This run uses the IHP SG13G2 PDK with a modified .lib file. The gates' delay, capacitance and power values were changed, so the results differ from those of the original IHP SG13G2. The other PDK files (.lef, .gds, wire RC) are unchanged.

**config.mk**
```make
export PLATFORM = ihp-sg13g2
export DESIGN_NAME = rx_cmd_decode
export DESIGN_NICKNAME = d
export VERILOG_FILES = /design/src/rtl/rx_cmd_decode.sv
export SDC_FILE = /design/constraint.sdc
export NUM_CORES = 1
export LEC_CHECK = 0
export BUFFER_PORTS_ARGS = -buffer_cell sg13g2_buf_1
export CAP_MARGIN = 5
export CORE_MARGIN = 25
export CORE_UTILIZATION = 50
export CTS_BUF_LIST = sg13g2_buf_8
export CTS_CLUSTER_DIAMETER = 80
export DETAILED_ROUTE_END_ITERATION = 10
export LIB_FILES = /design/modified/sg13g2_stdcell_typ_1p20V_25C.lib
export PLACE_DENSITY = 0.68
export SKIP_CTS_REPAIR_TIMING = 1
export SYNTH_ARGS = -nofsm -noshare
export SYNTH_HDL_FRONTEND = slang
export SYNTH_SLANG_ARGS = --single-unit
```
**constraint.sdc**
```tcl
create_clock -name FPGA_CLK1_50 -period 4.1 [get_ports FPGA_CLK1_50]
set_input_delay 0.205 -clock FPGA_CLK1_50 [delete_from_list [all_inputs] [get_ports FPGA_CLK1_50]]
set_output_delay 0.205 -clock FPGA_CLK1_50 [all_outputs]
set_load 0.05 [all_outputs]
```
**src/rtl/rx_cmd_decode.sv**
```systemverilog
// rx_cmd_decode: decodes "#<cmd><digit>\r" UART frames into a timed door unlock and an LED latch.
// Define RXCMD_REPLY_EN to enable the 'K'/'E' reply transmitter; otherwise TxD_data/TxD_start stay 0.
module rx_cmd_decode #(
  parameter int TICKS_PER_SEC = 50_000_000,
  parameter int FRAME_TIMEOUT = 5_000_000
) (
  input  logic       FPGA_CLK1_50,
  input  logic       reset,
  input  logic [7:0] RxD_data,
  input  logic       RxD_data_ready,
  input  logic       TxD_busy,
  output logic       unlock_signal,
  output logic [7:0] LED,
  output logic       frame_err,
  output logic [7:0] TxD_data,
  output logic       TxD_start
);

  localparam int TW  = (TICKS_PER_SEC > 1) ? $clog2(TICKS_PER_SEC) : 1;
  localparam int TOW = $clog2(FRAME_TIMEOUT + 1);

`ifdef RXCMD_REPLY_EN
  localparam logic REPLY_EN = 1'b1;
`else
  localparam logic REPLY_EN = 1'b0;
`endif

  localparam logic [7:0] CH_HASH = 8'h23;
  localparam logic [7:0] CH_U    = 8'h55;
  localparam logic [7:0] CH_L    = 8'h4C;
  localparam logic [7:0] CH_CR   = 8'h0D;
  localparam logic [7:0] CH_K    = 8'h4B;
  localparam logic [7:0] CH_E    = 8'h45;

  typedef enum logic [1:0] {
    IDLE      = 2'd0,
    GOT_START = 2'd1,
    GOT_CMD   = 2'd2,
    GOT_ARG   = 2'd3
  } state_t;

  state_t           state_q, state_d;
  logic             is_u_q, is_u_d;
  logic [7:0]       arg_q, arg_d;
  logic [TOW-1:0]   to_q, to_d;
  logic             err_q, err_d;
  logic             exec_s;
  logic [3:0]       sec_q, sec_d;
  logic [TW-1:0]    tick_q, tick_d;
  logic             unlock_q, unlock_d;
  logic [7:0]       led_q, led_d;
  logic             pend_q, pend_d;
  logic [7:0]       pbyte_q, pbyte_d;
  logic [7:0]       txd_q, txd_d;
  logic             txs_q, txs_d;
  logic             issue_s;
  logic             is_digit_s;

  assign is_digit_s = (RxD_data >= 8'h30) && (RxD_data <= 8'h39);

  // Frame FSM and inter-byte timeout; a strobe always beats a same-cycle timeout.
  always_comb begin
    state_d = state_q;
    is_u_d  = is_u_q;
    arg_d   = arg_q;
    to_d    = to_q;
    err_d   = 1'b0;
    exec_s  = 1'b0;
    if (RxD_data_ready) begin
      to_d = '0;
      if (RxD_data == CH_HASH) begin
        state_d = GOT_START;
        err_d   = (state_q != IDLE);
      end else begin
        case (state_q)
          IDLE: state_d = IDLE;
          GOT_START: begin
            if ((RxD_data == CH_U) || (RxD_data == CH_L)) begin
              is_u_d  = (RxD_data == CH_U);
              state_d = GOT_CMD;
            end else begin
              state_d = IDLE;
              err_d   = 1'b1;
            end
          end
          GOT_CMD: begin
            if (is_digit_s) begin
              arg_d   = RxD_data;
              state_d = GOT_ARG;
            end else begin
              state_d = IDLE;
              err_d   = 1'b1;
            end
          end
          GOT_ARG: begin
            state_d = IDLE;
            if (RxD_data == CH_CR) begin
              exec_s = 1'b1;
            end else begin
              err_d = 1'b1;
            end
          end
          default: state_d = IDLE;
        endcase
      end
    end else if (state_q != IDLE) begin
      if (to_q == TOW'(FRAME_TIMEOUT - 1)) begin
        state_d = IDLE;
        err_d   = 1'b1;
        to_d    = '0;
      end else begin
        to_d = to_q + {{(TOW-1){1'b0}}, 1'b1};
      end
    end else begin
      to_d = '0;
    end
  end

  // Unlock countdown and LED latch; an executed frame overrides the countdown.
  always_comb begin
    sec_d  = sec_q;
    tick_d = tick_q;
    led_d  = led_q;
    if (sec_q != 4'd0) begin
      if (tick_q == TW'(TICKS_PER_SEC - 1)) begin
        tick_d = '0;
        sec_d  = sec_q - 4'd1;
      end else begin
        tick_d = tick_q + {{(TW-1){1'b0}}, 1'b1};
      end
    end else begin
      tick_d = '0;
    end
    if (exec_s) begin
      if (is_u_q) begin
        sec_d  = arg_q[3:0];
        tick_d = '0;
      end else begin
        led_d = arg_q;
      end
    end else begin
      led_d = led_q;
    end
    unlock_d = (sec_d != 4'd0);
  end

  // Single-entry reply slot; the newest event overwrites an unsent reply.
  always_comb begin
    issue_s = REPLY_EN && pend_q && !TxD_busy;
    txs_d   = issue_s;
    txd_d   = issue_s ? pbyte_q : txd_q;
    if (REPLY_EN && (exec_s || err_d)) begin
      pend_d  = 1'b1;
      pbyte_d = exec_s ? CH_K : CH_E;
    end else begin
      pend_d  = pend_q && !issue_s;
      pbyte_d = pbyte_q;
    end
  end

  // State and output registers with synchronous reset.
  always_ff @(posedge FPGA_CLK1_50) begin
    if (reset) begin
      state_q  <= IDLE;
      is_u_q   <= 1'b0;
      arg_q    <= 8'h00;
      to_q     <= '0;
      err_q    <= 1'b0;
      sec_q    <= 4'd0;
      tick_q   <= '0;
      unlock_q <= 1'b0;
      led_q    <= 8'h00;
      pend_q   <= 1'b0;
      pbyte_q  <= 8'h00;
      txd_q    <= 8'h00;
      txs_q    <= 1'b0;
    end else begin
      state_q  <= state_d;
      is_u_q   <= is_u_d;
      arg_q    <= arg_d;
      to_q     <= to_d;
      err_q    <= err_d;
      sec_q    <= sec_d;
      tick_q   <= tick_d;
      unlock_q <= unlock_d;
      led_q    <= led_d;
      pend_q   <= pend_d;
      pbyte_q  <= pbyte_d;
      txd_q    <= txd_d;
      txs_q    <= txs_d;
    end
  end

  assign unlock_signal = unlock_q;
  assign LED           = led_q;
  assign frame_err     = err_q;
  assign TxD_data      = txd_q;
  assign TxD_start     = txs_q;

endmodule

```
**ihp-sg13g2_excerpts/config.mk**
```make
# Excerpt of ihp-sg13g2/config.mk
# The design's config.mk overrides what is set with ?=.
export DONT_USE_CELLS += \
sg13g2_lgcp_1 \
sg13g2_sighold \
sg13g2_slgcp_1 \
sg13g2_dfrbp_2
export IO_PLACER_V ?= Metal2
export IO_PLACER_H ?= Metal3
export MIN_ROUTING_LAYER    ?= Metal2
export MAX_ROUTING_LAYER    ?= Metal5
```
**ihp-sg13g2_excerpts/tech.lef**
```lef
# Excerpt of ihp-sg13g2/lef/sg13g2_tech.lef
LAYER Metal1
  TYPE ROUTING ;
  DIRECTION HORIZONTAL ;
  PITCH 0.42 ;
  WIDTH 0.16 ;
END Metal1
LAYER Metal2
  TYPE ROUTING ;
  DIRECTION VERTICAL ;
  PITCH 0.48 ;
  WIDTH 0.20 ;
END Metal2
LAYER Metal3
  TYPE ROUTING ;
  DIRECTION HORIZONTAL ;
  PITCH 0.42 ;
  WIDTH 0.20 ;
END Metal3
LAYER Metal4
  TYPE ROUTING ;
  DIRECTION VERTICAL ;
  PITCH 0.48 ;
  WIDTH 0.20 ;
END Metal4
LAYER Metal5
  TYPE ROUTING ;
  DIRECTION HORIZONTAL ;
  PITCH 0.42 ;
  WIDTH 0.20 ;
END Metal5
# Excerpt of ihp-sg13g2/lef/sg13g2_stdcell.lef
SITE CoreSite
  CLASS CORE ;
  SIZE 0.48 BY 3.78 ;
END CoreSite
```
**ihp-sg13g2_excerpts/setRC.tcl**
```tcl
# Excerpt of ihp-sg13g2/setRC.tcl
# kohm/um and pF/um, for estimates until the routed wires are extracted.
set_layer_rc -layer Metal2 -resistance 2.53519E-03 -capacitance 1.69121E-04
set_layer_rc -layer Metal3 -resistance 1.54329E-03 -capacitance 1.82832E-04
set_layer_rc -layer Metal4 -resistance 6.31424E-04 -capacitance 1.66454E-04
set_layer_rc -layer Metal5 -resistance 6.84051E-04 -capacitance 8.57431E-05
set_wire_rc -signal -resistance 2.07259E-03 -capacitance 1.73072E-04
set_wire_rc -clock -resistance 2.48603E-03 -capacitance 1.44812E-04
```
**ihp-sg13g2_excerpts/modified/cells.lib**
```liberty
/* modified .lib: these are not the original PDK's values */
/* Excerpt of the modified library that the flow read. It holds, for a selection of cell families,
   the type with the most instances after synthesis. It also covers part of the worst setup path
   after layout. Delay tables are given for some arcs of that path, cut to the rows and columns near
   its slews and loads. Further tables are examples, with their first few index points only.
   Everything else is left out. */
/* /design/modified/sg13g2_stdcell_typ_1p20V_25C.lib (modified) */
library (sg13g2_stdcell_typ_1p20V_25C) {
  delay_model : table_lookup;
  capacitive_load_unit (1,pf);
  leakage_power_unit : "1pW";
  time_unit : "1ns";
  voltage_unit : "1V";
  nom_voltage : 1.2;
  power_lut_template (POWER_7x7ds1) {
    variable_1 : input_transition_time;
    variable_2 : total_output_net_capacitance;
  }
  lu_table_template (TIMING_DELAY_7x7ds1) {
    variable_1 : input_net_transition;
    variable_2 : total_output_net_capacitance;
  }
  power_lut_template (passive_POWER_7x1ds1) {
    variable_1 : input_transition_time;
  }
  cell (sg13g2_a21oi_1) {
    area : 9.072;
    cell_leakage_power : 104.174;
    pin (Y) {
      direction : "output";
      function : "!((A1*A2)+B1)";
      timing () {
        related_pin : "A1";
        timing_sense : negative_unate;
        timing_type : combinational;
        cell_rise (TIMING_DELAY_7x7ds1) {
          index_1 ("0.0186, 0.0966");
          index_2 ("0.001, 0.0234, 0.039");
          values ( \
            "0.0530085, 0.201934, 0.303672", \
            "0.082092, 0.238613, 0.340829" \
          );
        }
      }
    }
    pin (A1) {
      direction : "input";
      capacitance : 0.00283308;
    }
    pin (A2) {
      direction : "input";
      capacitance : 0.00286652;
    }
    pin (B1) {
      direction : "input";
      capacitance : 0.00270559;
    }
  }
  cell (sg13g2_and2_1) {
    area : 9.072;
    cell_leakage_power : 162.38;
    pin (X) {
      direction : "output";
      function : "(A*B)";
      timing () {
        related_pin : "A";
        timing_sense : positive_unate;
        timing_type : combinational;
        cell_rise (TIMING_DELAY_7x7ds1) {
          index_1 ("0.0186, 0.0966, 0.174");
          index_2 ("0.001, 0.0234");
          values ( \
            "0.0696124, 0.141836", \
            "0.103412, 0.176657", \
            "0.125592, 0.199705" \
          );
        }
      }
    }
    pin (A) {
      direction : "input";
      capacitance : 0.0022883;
    }
    pin (B) {
      direction : "input";
      capacitance : 0.00228251;
    }
  }
  cell (sg13g2_buf_1) {
    area : 7.2576;
    cell_leakage_power : 198.571;
    pin (X) {
      direction : "output";
      function : "A";
      timing () {
        related_pin : "A";
        timing_sense : positive_unate;
        timing_type : combinational;
        cell_rise (TIMING_DELAY_7x7ds1) {
          index_1 ("0.0966, 0.174, 0.3294");
          index_2 ("0.001, 0.0234, 0.039, 0.0648");
          values ( \
            "0.122802, 0.220857, 0.285455, 0.391741", \
            "0.153606, 0.252753, 0.317228, 0.423693", \
            "0.196704, 0.300002, 0.364355, 0.47034" \
          );
        }
      }
    }
    pin (A) {
      direction : "input";
      capacitance : 0.00296504;
    }
  }
  cell (sg13g2_dfrbpq_1) {
    area : 48.9888;
    cell_leakage_power : 898.508;
    pin (Q) {
      direction : "output";
      function : "IQ";
      timing () {
        related_pin : "CLK";
        timing_sense : non_unate;
        timing_type : rising_edge;
        cell_rise (TIMING_DELAY_7x7ds1) {
          index_1 ("0.0186, 0.0966");
          index_2 ("0.001, 0.0234");
          values ( \
            "0.178196, 0.252574", \
            "0.221027, 0.29606" \
          );
        }
      }
    }
    pin (CLK) {
      direction : "input";
      capacitance : 0.00271429;
      internal_power () {
        rise_power (passive_POWER_7x1ds1) {
          index_1 ("0.0186, 0.0966, 0.174");
          values ( \
            "0.0167911, 0.016204, 0.0162441" \
          );
        }
      }
    }
    pin (D) {
      direction : "input";
      capacitance : 0.00139123;
    }
    pin (RESET_B) {
      direction : "input";
      capacitance : 0.00498493;
    }
    ff (IQ,IQN) {
      clear : "RESET_B'";
      clocked_on : "CLK";
      next_state : "D";
    }
  }
  cell (sg13g2_inv_1) {
    area : 5.4432;
    cell_leakage_power : 106.475;
    pin (Y) {
      direction : "output";
      function : "!(A)";
      timing () {
        related_pin : "A";
        timing_sense : negative_unate;
        timing_type : combinational;
        cell_rise (TIMING_DELAY_7x7ds1) {
          index_1 ("0.0186, 0.0966, 0.174");
          index_2 ("0.001, 0.0234");
          values ( \
            "0.0215929, 0.0891417", \
            "0.0418251, 0.133748", \
            "0.0519323, 0.169082" \
          );
        }
      }
    }
    pin (A) {
      direction : "input";
      capacitance : 0.00372769;
    }
  }
  cell (sg13g2_mux2_1) {
    area : 18.144;
    cell_leakage_power : 231.559;
    pin (X) {
      direction : "output";
      function : "(!S*A0)+(S*A1)";
      timing () {
        related_pin : "A0";
        timing_sense : positive_unate;
        timing_type : combinational;
        cell_rise (TIMING_DELAY_7x7ds1) {
          index_1 ("0.0186, 0.0966");
          index_2 ("0.001, 0.0234");
          values ( \
            "0.093315, 0.176728", \
            "0.135262, 0.219067" \
          );
        }
      }
    }
    pin (A0) {
      direction : "input";
      capacitance : 0.00300299;
    }
    pin (A1) {
      direction : "input";
      capacitance : 0.00311538;
    }
    pin (S) {
      direction : "input";
      capacitance : 0.00545433;
    }
  }
  cell (sg13g2_nand2_1) {
    area : 7.2576;
    cell_leakage_power : 77.1833;
    pin (Y) {
      direction : "output";
      function : "!(A*B)";
      timing () {
        related_pin : "B";
        timing_sense : negative_unate;
        timing_type : combinational;
        cell_fall (TIMING_DELAY_7x7ds1) {
          index_1 ("0.0966, 0.174");
          index_2 ("0.001, 0.0234");
          values ( \
            "0.106256, 0.293807", \
            "0.131669, 0.349519" \
          );
        }
      }
    }
    pin (A) {
      direction : "input";
      capacitance : 0.00346312;
    }
    pin (B) {
      direction : "input";
      capacitance : 0.00357374;
    }
  }
  cell (sg13g2_nand3b_1) {
    area : 12.7008;
    pin (Y) {
      direction : "output";
      function : "!(!A_N*B*C)";
      timing () {
        related_pin : "B";
        timing_sense : negative_unate;
        timing_type : combinational;
        cell_rise (TIMING_DELAY_7x7ds1) {
          index_1 ("0.174, 0.3294, 0.6408, 1.263");
          index_2 ("0.001, 0.0234");
          values ( \
            "0.128672, 0.305297", \
            "0.16465, 0.403423", \
            "0.20894, 0.54617", \
            "0.256528, 0.730476" \
          );
        }
      }
    }
    pin (A_N) {
      direction : "input";
      capacitance : 0.00266707;
    }
    pin (B) {
      direction : "input";
      capacitance : 0.00356771;
    }
    pin (C) {
      direction : "input";
      capacitance : 0.00358781;
    }
  }
  cell (sg13g2_nor2_1) {
    area : 7.2576;
    cell_leakage_power : 96.1913;
    pin (Y) {
      direction : "output";
      function : "!(A+B)";
      internal_power () {
        related_pin : "B";
        rise_power (POWER_7x7ds1) {
          index_1 ("0.0186, 0.0966, 0.174");
          index_2 ("0.001, 0.0234, 0.039");
          values ( \
            "0.00298437, 0.00354257, 0.00354592", \
            "0.00287292, 0.00320416, 0.00325161", \
            "0.00307879, 0.00317461, 0.00320004" \
          );
        }
      }
    }
    pin (A) {
      direction : "input";
      capacitance : 0.00322312;
    }
    pin (B) {
      direction : "input";
      capacitance : 0.0030942;
    }
  }
  cell (sg13g2_nor4_1) {
    area : 10.8864;
    pin (Y) {
      direction : "output";
      function : "!(A+B+C+D)";
      timing () {
        related_pin : "C";
        timing_sense : negative_unate;
        timing_type : combinational;
        cell_rise (TIMING_DELAY_7x7ds1) {
          index_1 ("0.174, 0.3294");
          index_2 ("0.001, 0.0234");
          values ( \
            "0.267396, 0.800695", \
            "0.315098, 0.895989" \
          );
        }
      }
    }
    pin (A) {
      direction : "input";
      capacitance : 0.00316595;
    }
    pin (B) {
      direction : "input";
      capacitance : 0.00318318;
    }
    pin (C) {
      direction : "input";
      capacitance : 0.00315067;
    }
    pin (D) {
      direction : "input";
      capacitance : 0.00300255;
    }
  }
  cell (sg13g2_o21ai_1) {
    area : 9.072;
    cell_leakage_power : 183.628;
    pin (Y) {
      direction : "output";
      function : "!((A1+A2)*B1)";
      timing () {
        related_pin : "A1";
        timing_sense : negative_unate;
        timing_type : combinational;
        cell_rise (TIMING_DELAY_7x7ds1) {
          index_1 ("0.0186, 0.0966, 0.174");
          index_2 ("0.001, 0.0234, 0.039");
          values ( \
            "0.0775361, 0.259407, 0.383941", \
            "0.110604, 0.296997, 0.42186", \
            "0.132105, 0.329167, 0.454487" \
          );
        }
      }
    }
    pin (A1) {
      direction : "input";
      capacitance : 0.00354013;
    }
    pin (A2) {
      direction : "input";
      capacitance : 0.00350763;
    }
    pin (B1) {
      direction : "input";
      capacitance : 0.00337011;
    }
  }
  cell (sg13g2_or4_1) {
    area : 14.5152;
    cell_leakage_power : 242.013;
    pin (X) {
      direction : "output";
      function : "(A+B+C+D)";
      timing () {
        related_pin : "A";
        timing_sense : positive_unate;
        timing_type : combinational;
        cell_rise (TIMING_DELAY_7x7ds1) {
          index_1 ("0.0186, 0.0966");
          index_2 ("0.001, 0.0234, 0.039");
          values ( \
            "0.0938945, 0.190695, 0.252113", \
            "0.153776, 0.250364, 0.311802" \
          );
        }
      }
    }
    pin (A) {
      direction : "input";
      capacitance : 0.00336421;
    }
    pin (B) {
      direction : "input";
      capacitance : 0.0032463;
    }
    pin (C) {
      direction : "input";
      capacitance : 0.00320371;
    }
    pin (D) {
      direction : "input";
      capacitance : 0.00309698;
    }
  }
  cell (sg13g2_tiehi) {
    area : 7.2576;
    cell_leakage_power : 103.938;
    pin (L_HI) {
      direction : "output";
      function : "1";
    }
  }
  cell (sg13g2_xnor2_1) {
    area : 14.5152;
    cell_leakage_power : 278.517;
    pin (Y) {
      direction : "output";
      function : "!(A^B)";
      timing () {
        related_pin : "A";
        timing_sense : non_unate;
        timing_type : combinational;
        cell_rise (TIMING_DELAY_7x7ds1) {
          index_1 ("0.0186, 0.0966");
          index_2 ("0.001, 0.0234, 0.039");
          values ( \
            "0.0723468, 0.247932, 0.367542", \
            "0.108977, 0.290715, 0.410809" \
          );
        }
      }
      internal_power () {
        related_pin : "B";
        rise_power (POWER_7x7ds1) {
          index_1 ("0.0186, 0.0966, 0.174");
          index_2 ("0.001, 0.0234, 0.039");
          values ( \
            "0.0108183, 0.0107734, 0.0105279", \
            "0.0103598, 0.0105742, 0.0105221", \
            "0.0103673, 0.0105931, 0.0105183" \
          );
        }
      }
    }
    pin (A) {
      direction : "input";
      capacitance : 0.0069148;
    }
    pin (B) {
      direction : "input";
      capacitance : 0.00625862;
    }
  }
}
```
# results with the modified .lib
# Word level (Yosys, flattened, before mapping)
# Index checks and enable logic that the tools add are counted.
[totals] output_inout_bits=19 regBits=74 wordCells=67 input_bits=12
[classes] add_sub_neg=3 reduce_logical=14 n_lt_le_gt_ge=2 mux=27 eq_ne=9 bitwise=3
[op_table] op="$mux W26" n=4
[op_table] op="$add A26 B1 Y26 const B" n=1
[op_table] op="$eq A26 B26 Y1 const B" n=1
[op_table] op="$add A23 B1 Y23 const B" n=1
[op_table] op="$eq A23 B23 Y1 const B" n=1
[op_table] op="$eq A8 B7 Y1 const B" n=2
[op_table] op="$mux W4" n=4
[op_table] op="$mux W2" n=6
[op_table] op="$mux W1" n=11
[op_table] op="$eq A8 B4 Y1 const B" n=1
[op_table] op="$eq A8 B6 Y1 const B" n=1
[op_table] op="$ge A8 B6 Y1 const B" n=1
[op_table] op="$le A8 B6 Y1 const B" n=1
[op_table] op="$reduce_and A4 Y1" n=2
[op_table] op="$reduce_bool A4 Y1" n=2
[op_table] op="$pmux W2 S3" n=1
[op_table] op="$reduce_bool A2 Y1" n=3
[op_table] op="$eq A2 B2 Y1 const B" n=2
[op_table] op="$reduce_and A2 Y1" n=2
[op_table] op="$reduce_or A4 Y1" n=1
[op_table] op="$sub A4 B1 Y4 const B" n=1
[op_table] op="$not A1 Y1" n=3
[op_table] op="$pmux W1 S3" n=1
[op_table] op="$eq A2 B1 Y1 const B" n=1
[op_table] op="4 further kinds" n=4

# Logic depth before layout (Yosys ltp)
[logic_depth] depth_word=7 depth_mapped=10 mapped_depth_nobuf=5

# Worst setup path after synthesis
# OpenSTA, ideal clock, no wires.
[synth_timing] path_kind="reg-to-reg" start="register tick_q[1]" end="register tick_q[24]" slack_ns=2.040 path_stages_with_launch=7 period_less_slack_ns=2.060 required_ns=3.946 arrival_time_ns=1.906 n_path_buf=1 setup_time_ns=0.154 path_cell_list="dfrbpq_1 nand4_1 or4_1 buf_4 nor4_2 xnor2_1 nor2_1"
[synth_via] elab_chain_cells=5 word_cells_on_any_way=6 cone_classes="add/sub: 1; eq/ne: 1; mux: 4"
[synth_rtl] item="start, declared" line="49" source="logic [TW-1:0] tick_q, tick_d;"
[synth_rtl] item="start signal, assigned" line="184" source="tick_q <= tick_d;"
[synth_rtl] item="$add A26 B1 Y26 / $eq A26 B26 Y1 (equally long branches)" line="129, 125"
[synth_rtl] item="$mux W26 *" line="125" source="if (tick_q == TW'(TICKS_PER_SEC - 1)) begin"
[synth_rtl] item="$mux W26 *" line="124" source="if (sec_q != 4'd0) begin"
[synth_rtl] item="$mux W26" line="135" source="if (is_u_q) begin"
[synth_rtl] item="$mux W26 *" line="134" source="if (exec_s) begin"
# Mark *: on every way between the ends. The rest lies on a longest branch, timed or not.
# A chain may end at the register's enable or synchronous reset.

# Final worst setup path
[layout_timing] start="register to_q[18]" end="register to_q[1]"
[layout_via] elab_chain_cells=2
[layout_rtl] item="start, declared" line="45" source="logic [TOW-1:0] to_q, to_d;"
[layout_rtl] item="start signal, assigned" line="181" source="to_q <= to_d;"
[layout_rtl] item="$eq A23 B23 Y1" line="107" source="if (to_q == TOW'(FRAME_TIMEOUT - 1)) begin"
[layout_rtl] item="$reduce_or A4 Y1 (no line)"
# No other way between the ends.

# Use of the excerpt's cells after synthesis
[synth_cells_by_type] cell_type="dfrbpq_1" n=74 area_um2=3625.2
[synth_cells_by_type] cell_type="nor2_1" n=63 area_um2=457.2
[synth_cells_by_type] cell_type="nand2_1" n=39 area_um2=283.0
[synth_cells_by_type] cell_type="xnor2_1" n=26 area_um2=377.4
[synth_cells_by_type] cell_type="buf_1" n=25 area_um2=181.4
[synth_cells_by_type] cell_type="a21oi_1" n=15 area_um2=136.1
[synth_cells_by_type] cell_type="nor4_1" n=12 area_um2=130.6
[synth_cells_by_type] cell_type="o21ai_1" n=12 area_um2=108.9
[synth_cells_by_type] cell_type="and2_1" n=11 area_um2=99.8
[synth_cells_by_type] cell_type="inv_1" n=11 area_um2=59.9
[synth_cells_by_type] cell_type="mux2_1" n=7 area_um2=127.0
[synth_cells_by_type] cell_type="or4_1" n=6 area_um2=87.1
[synth_cells_by_type] cell_type="nand3b_1" n=6 area_um2=76.2
[synth_cells_by_type] cell_type="tiehi" n=1 area_um2=7.3
[synth_cells_by_type] cell_type="other types (22)" n=141 area_um2=1658.3
[synth_cells_by_type] cell_type="total" n=449 area_um2=7415.4

# Slew, load and delay along the final worst setup path
# Extracted parasitics: loads include the wires, and delays are computed at the effective capacitance, not at the whole load.
[layout_path_start] path_kind="reg-to-reg" launch_clk_at_ns=0.3827
[layout_path_arcs] cell_type="dfrbpq_1" arc="CLK to Q" edge_in_out="rise to rise" wire_delay_in_ns=0.0000 input_slew_ns=0.0455 fanout=4 load_pF=0.0220 cell_delay_ns=0.2626 t_out_ns=0.6453
[layout_path_arcs] cell_type="nand2_1" arc="B to Y" edge_in_out="rise to fall" wire_delay_in_ns=0.0003 input_slew_ns=0.1097 fanout=4 load_pF=0.0198 cell_delay_ns=0.2719 t_out_ns=0.9175
[layout_path_arcs] cell_type="nor4_1" arc="C to Y" edge_in_out="fall to rise" wire_delay_in_ns=0.0004 input_slew_ns=0.2325 fanout=1 load_pF=0.0050 cell_delay_ns=0.3848 t_out_ns=1.3027
[layout_path_arcs] cell_type="nand4_1" arc="D to Y" edge_in_out="rise to fall" wire_delay_in_ns=0.0001 input_slew_ns=0.3236 fanout=3 load_pF=0.0131 cell_delay_ns=0.4623 t_out_ns=1.7651
[layout_path_arcs] cell_type="nand3b_1" arc="B to Y" edge_in_out="fall to rise" wire_delay_in_ns=0.0001 input_slew_ns=0.3448 fanout=5 load_pF=0.0228 cell_delay_ns=0.4039 t_out_ns=2.1691
[layout_path_arcs] cell_type="buf_1" arc="A to X" edge_in_out="rise to rise" wire_delay_in_ns=0.0002 input_slew_ns=0.3103 fanout=5 load_pF=0.0224 cell_delay_ns=0.2892 t_out_ns=2.4585
[layout_path_arcs] cell_type="buf_1" arc="A to X" edge_in_out="rise to rise" wire_delay_in_ns=0.0003 input_slew_ns=0.1501 fanout=8 load_pF=0.0357 cell_delay_ns=0.2937 t_out_ns=2.7525
[layout_path_arcs] cell_type="nor2_1" arc="A to Y" edge_in_out="rise to fall" wire_delay_in_ns=0.0004 input_slew_ns=0.2240 fanout=1 load_pF=0.0039 cell_delay_ns=0.1662 t_out_ns=2.9192
[layout_capture] arrival_time_ns=2.9192 required_ns=4.3278 slack_ns=1.4086

# results with the modified .lib
==> flow_metrics.py <==
metrics = {
    "synthesis": {
        "synthCells": 449,
        "synth.cell_area_um2": 7420,
        "avgSynthCellArea_um2": 16.5,
        "yosys.area.top_type_share_pct": 48.9,
        "synth_cell_type_count": 36,
        "synth_top_cells_by_area": "dfrbpq_1 49%, nor2_1 6.2%, xnor2_1 5.1%, xor2_1 4.1%, nand4_1 4.0%",
        "synth.most_common_cell": "dfrbpq_1",
        "yosys_most_used_dff": "dfrbpq_1",
        "post_synth_most_frequent_cells": "74 x dfrbpq_1, 63 x nor2_1, 39 x nand2_1, 27 x nand4_1, 26 x xnor2_1",
        "ys.warnings.count": 1,
        "synth-seq-cells": 74,
        "synth-seq-area-share_pct": 48.9,
        "post-synth-top-area-cell": "dfrbpq_1",
    },
    "drt": {
        "metal3_length_um": 4650,
        "metal2Wirelength_um": 6040,
        "drc": 0,
        "num_vias": 3099,
        "detail-route-antenna-nets": 0,
        "wl_cell_um": 19.8,
        "avgViaCountPerCell": 5.60,
        "first_pass_detailed_route_iteration_total": 4,
        "totalWireLength_um": 11000,
        "detailroute.wirelength.metal4_um": 256,
        "first_iter_violations": 216,
    },
    "timing": {
        "clk_skew_ps": 5.22,
        "worst_pin_slew_ps": 899,
        "rsz0062_at_grt": "no",
        "drv_fanout": 1,
        "setup_viol_count_final": 0,
        "fin_tns_setup_ps": 0,
        "peak_freq_mhz": 372,
        "drv_slew": 0,
        "min_period_ps": 2690,
        "post-route-period-util_pct": 65.6,
        "slew_headroom_pct": 64.1,
        "finalHoldViolations": 0,
    },
    "global_route": {
        "grt_remaining_overflow": 0,
        "groute.usage.overall_pct": 5.39,
        "wire_length_of_the_first_global_routing_pass_um": 18600,
        "antenna_violations_before_repair": 0,
        "maximum_number_of_pins_on_one_net_before_global_route_repair": 17,
        "grt_pass1_vias": 3225,
    },
    "worst_setup_path": {
        "timing.reg2reg.worst_path_depth": 7,
        "critical_path_endpoint_category": "flip-flop",
        "critical_path_required_ps": 4330,
        "cp.arrival_ps": 2920,
        "critical_path_class": "flip-flop to flip-flop",
        "worst_setup_path_start_kind": "flip-flop",
        "critical_path.max_fanout": 8,
    },
    "die": {
        "dieArea_um2": 29500,
        "rows": 31,
        "die_w_um": 172,
        "placeableCoreArea_um2": 14200,
        "nWellTaps": 0,
        "die-height_um": 172,
        "ioPinCount": 31,
        "start_util_pct": 52.3,
    },
    "final_layout": {
        "num-nets-final": 561,
        "area_growth_pct": 13.1,
        "post_route_cells_drive_above_1_share_pct": 5.42,
        "number_of_diodes": 0,
    },
    "clocking": {
        "cts.htree.levels": 4,
        "worstSkewPairLatency_ps": 390,
        "clk_pin_slew_worst_paths_ps": 50,
        "clock_sink_count": 74,
        "total_clock_buffers_created_by_cts": 17,
        "max-clock-path-buffers": 2,
        "tritoncts": "done",
        "cts-root-buf": "buf_8",
    },
    "power_and_ir_drop": {
        "power.leakage_nw": 674,
        "peakVddDrop_mv": 2.60,
        "power_dens_cells_nw_per_um2": 260,
        "power_mw": 2.18,
    },
    "min_path": {
        "hold_path_depth": 4,
        "min-delay-path-class": "input port to flip-flop",
    },
    "outcome": {
        "status": "finished with violations",
        "violations_in_the_final_reports": "max-fanout violations",
    },
    "flow_run": {
        "max_cap_viol_count": 0,
    },
    "place": {
        "post-dp-hpwl_um": 8390,
        "gp_congestion": 0.498,
        "numPortBuffers": 20,
    },
}
[layout by cell type, fill, tap and decap left out]
| cell | instances |
|---|---|
| nor4_2 | 7 |
| nor4_1 | 12 |
| nand2_2 | 1 |
| nand3_1 | 15 |
| and3_1 | 4 |
| nor2b_1 | 16 |
| inv_1 | 17 |
| buf_8 | 17 |
| o21ai_1 | 12 |
| or3_1 | 3 |
| xor2_1 | 21 |
| xnor2_1 | 26 |
| and4_1 | 8 |
| a21o_1 | 1 |
| nand2_1 | 39 |
| nor2_2 | 3 |
| a22oi_1 | 1 |
| nand4_1 | 27 |
| or4_1 | 6 |
| nor2b_2 | 1 |
| tiehi | 74 |
| a21oi_1 | 15 |
| dfrbpq_1 | 74 |
| nand2b_1 | 5 |
| and2_1 | 11 |
| tielo | 9 |
| nor3_2 | 1 |
| buf_1 | 35 |
| mux2_1 | 7 |
| nor3_1 | 12 |
| nand3b_1 | 6 |
| or2_1 | 3 |
| a221oi_1 | 1 |
| nor2_1 | 63 |
[metrics by stage]
stage	instance area, um2	std cells	setup WS, ps	hold slack, ps	utilization, %
finish	8390	553	1410	268	59.2
global route	8390	553	1090	271	59.2
CTS	8390	553	1380	256	59.2
detailed placement	7950	530	1250	303	56.1
global placement	7950	530	1320	306	56.1
floorplan	8000	530	2040	288	-
[registers in the layout (all words and copies together) (netlist names)]
| register | flops |
|---|---|
| LED | 8 |
| arg_q | 8 |
| frame_err | 1 |
| is_u_q | 1 |
| sec_q | 4 |
| state_q | 2 |
| tick_q | 26 |
| to_q | 23 |
| unlock_signal | 1 |
[report_power, final]
part	internal [mW]	switching, mW
registers	1.48	0.000400
clock network	0.455	0.206
logic	0.00941	0.0293
total	1.94	0.236
[layer usage]
layer   GRT usage (%)  up-vias  share of wire (%)
Metal2           14.1     1356                 55
Metal3           8.17       40                 42
Metal1              -     1703                  -
Metal5              0        -                  0
Metal4              0        0                2.3
[worst max-delay path, stage by stage, from the launching register on]
cell,delay [ps]
dfrbpq_1,260
nand2_1,270
nor4_1,380
nand4_1,460
nand3b_1,400
buf_1,290
buf_1,290
nor2_1,170
[kinds of logic after synthesis]
| family | count (synthesis) | share of synthesized area [%] |
|---|---|---|
| DFF | 74 | 48.9 |
| other | 2 | 0.196 |
| muxes | 7 | 1.71 |
| buffers and inverters | 46 | 4.89 |
| and+or+nand+nor | 243 | 31.3 |
| xor gates and xnor gates | 47 | 9.20 |
| AOI/OAI and AO/OA | 30 | 3.82 |
[final cells by class]
cell class	instances	area (um2)
Multi-Input combinational cell	327	3410
Fill cell	771	5790
Inverter	11	59.9
Sequential cell	74	3630
Tie cell	83	602
Clock buffer	17	401
Timing Repair Buffer	35	254
Clock inverter	6	32.7
[worst paths after layout]
check | startpoint | end | slack, ps
setup / recovery | to_q[18] | to_q[1] | 1410
hold / removal | RxD_data_ready | is_u_q | 270
setup reg to reg | to_q[18] | to_q[1] | 1410
hold reg to reg | arg_q[7] | arg_q[7] | 310
Power figures use the tool's default switching activity.
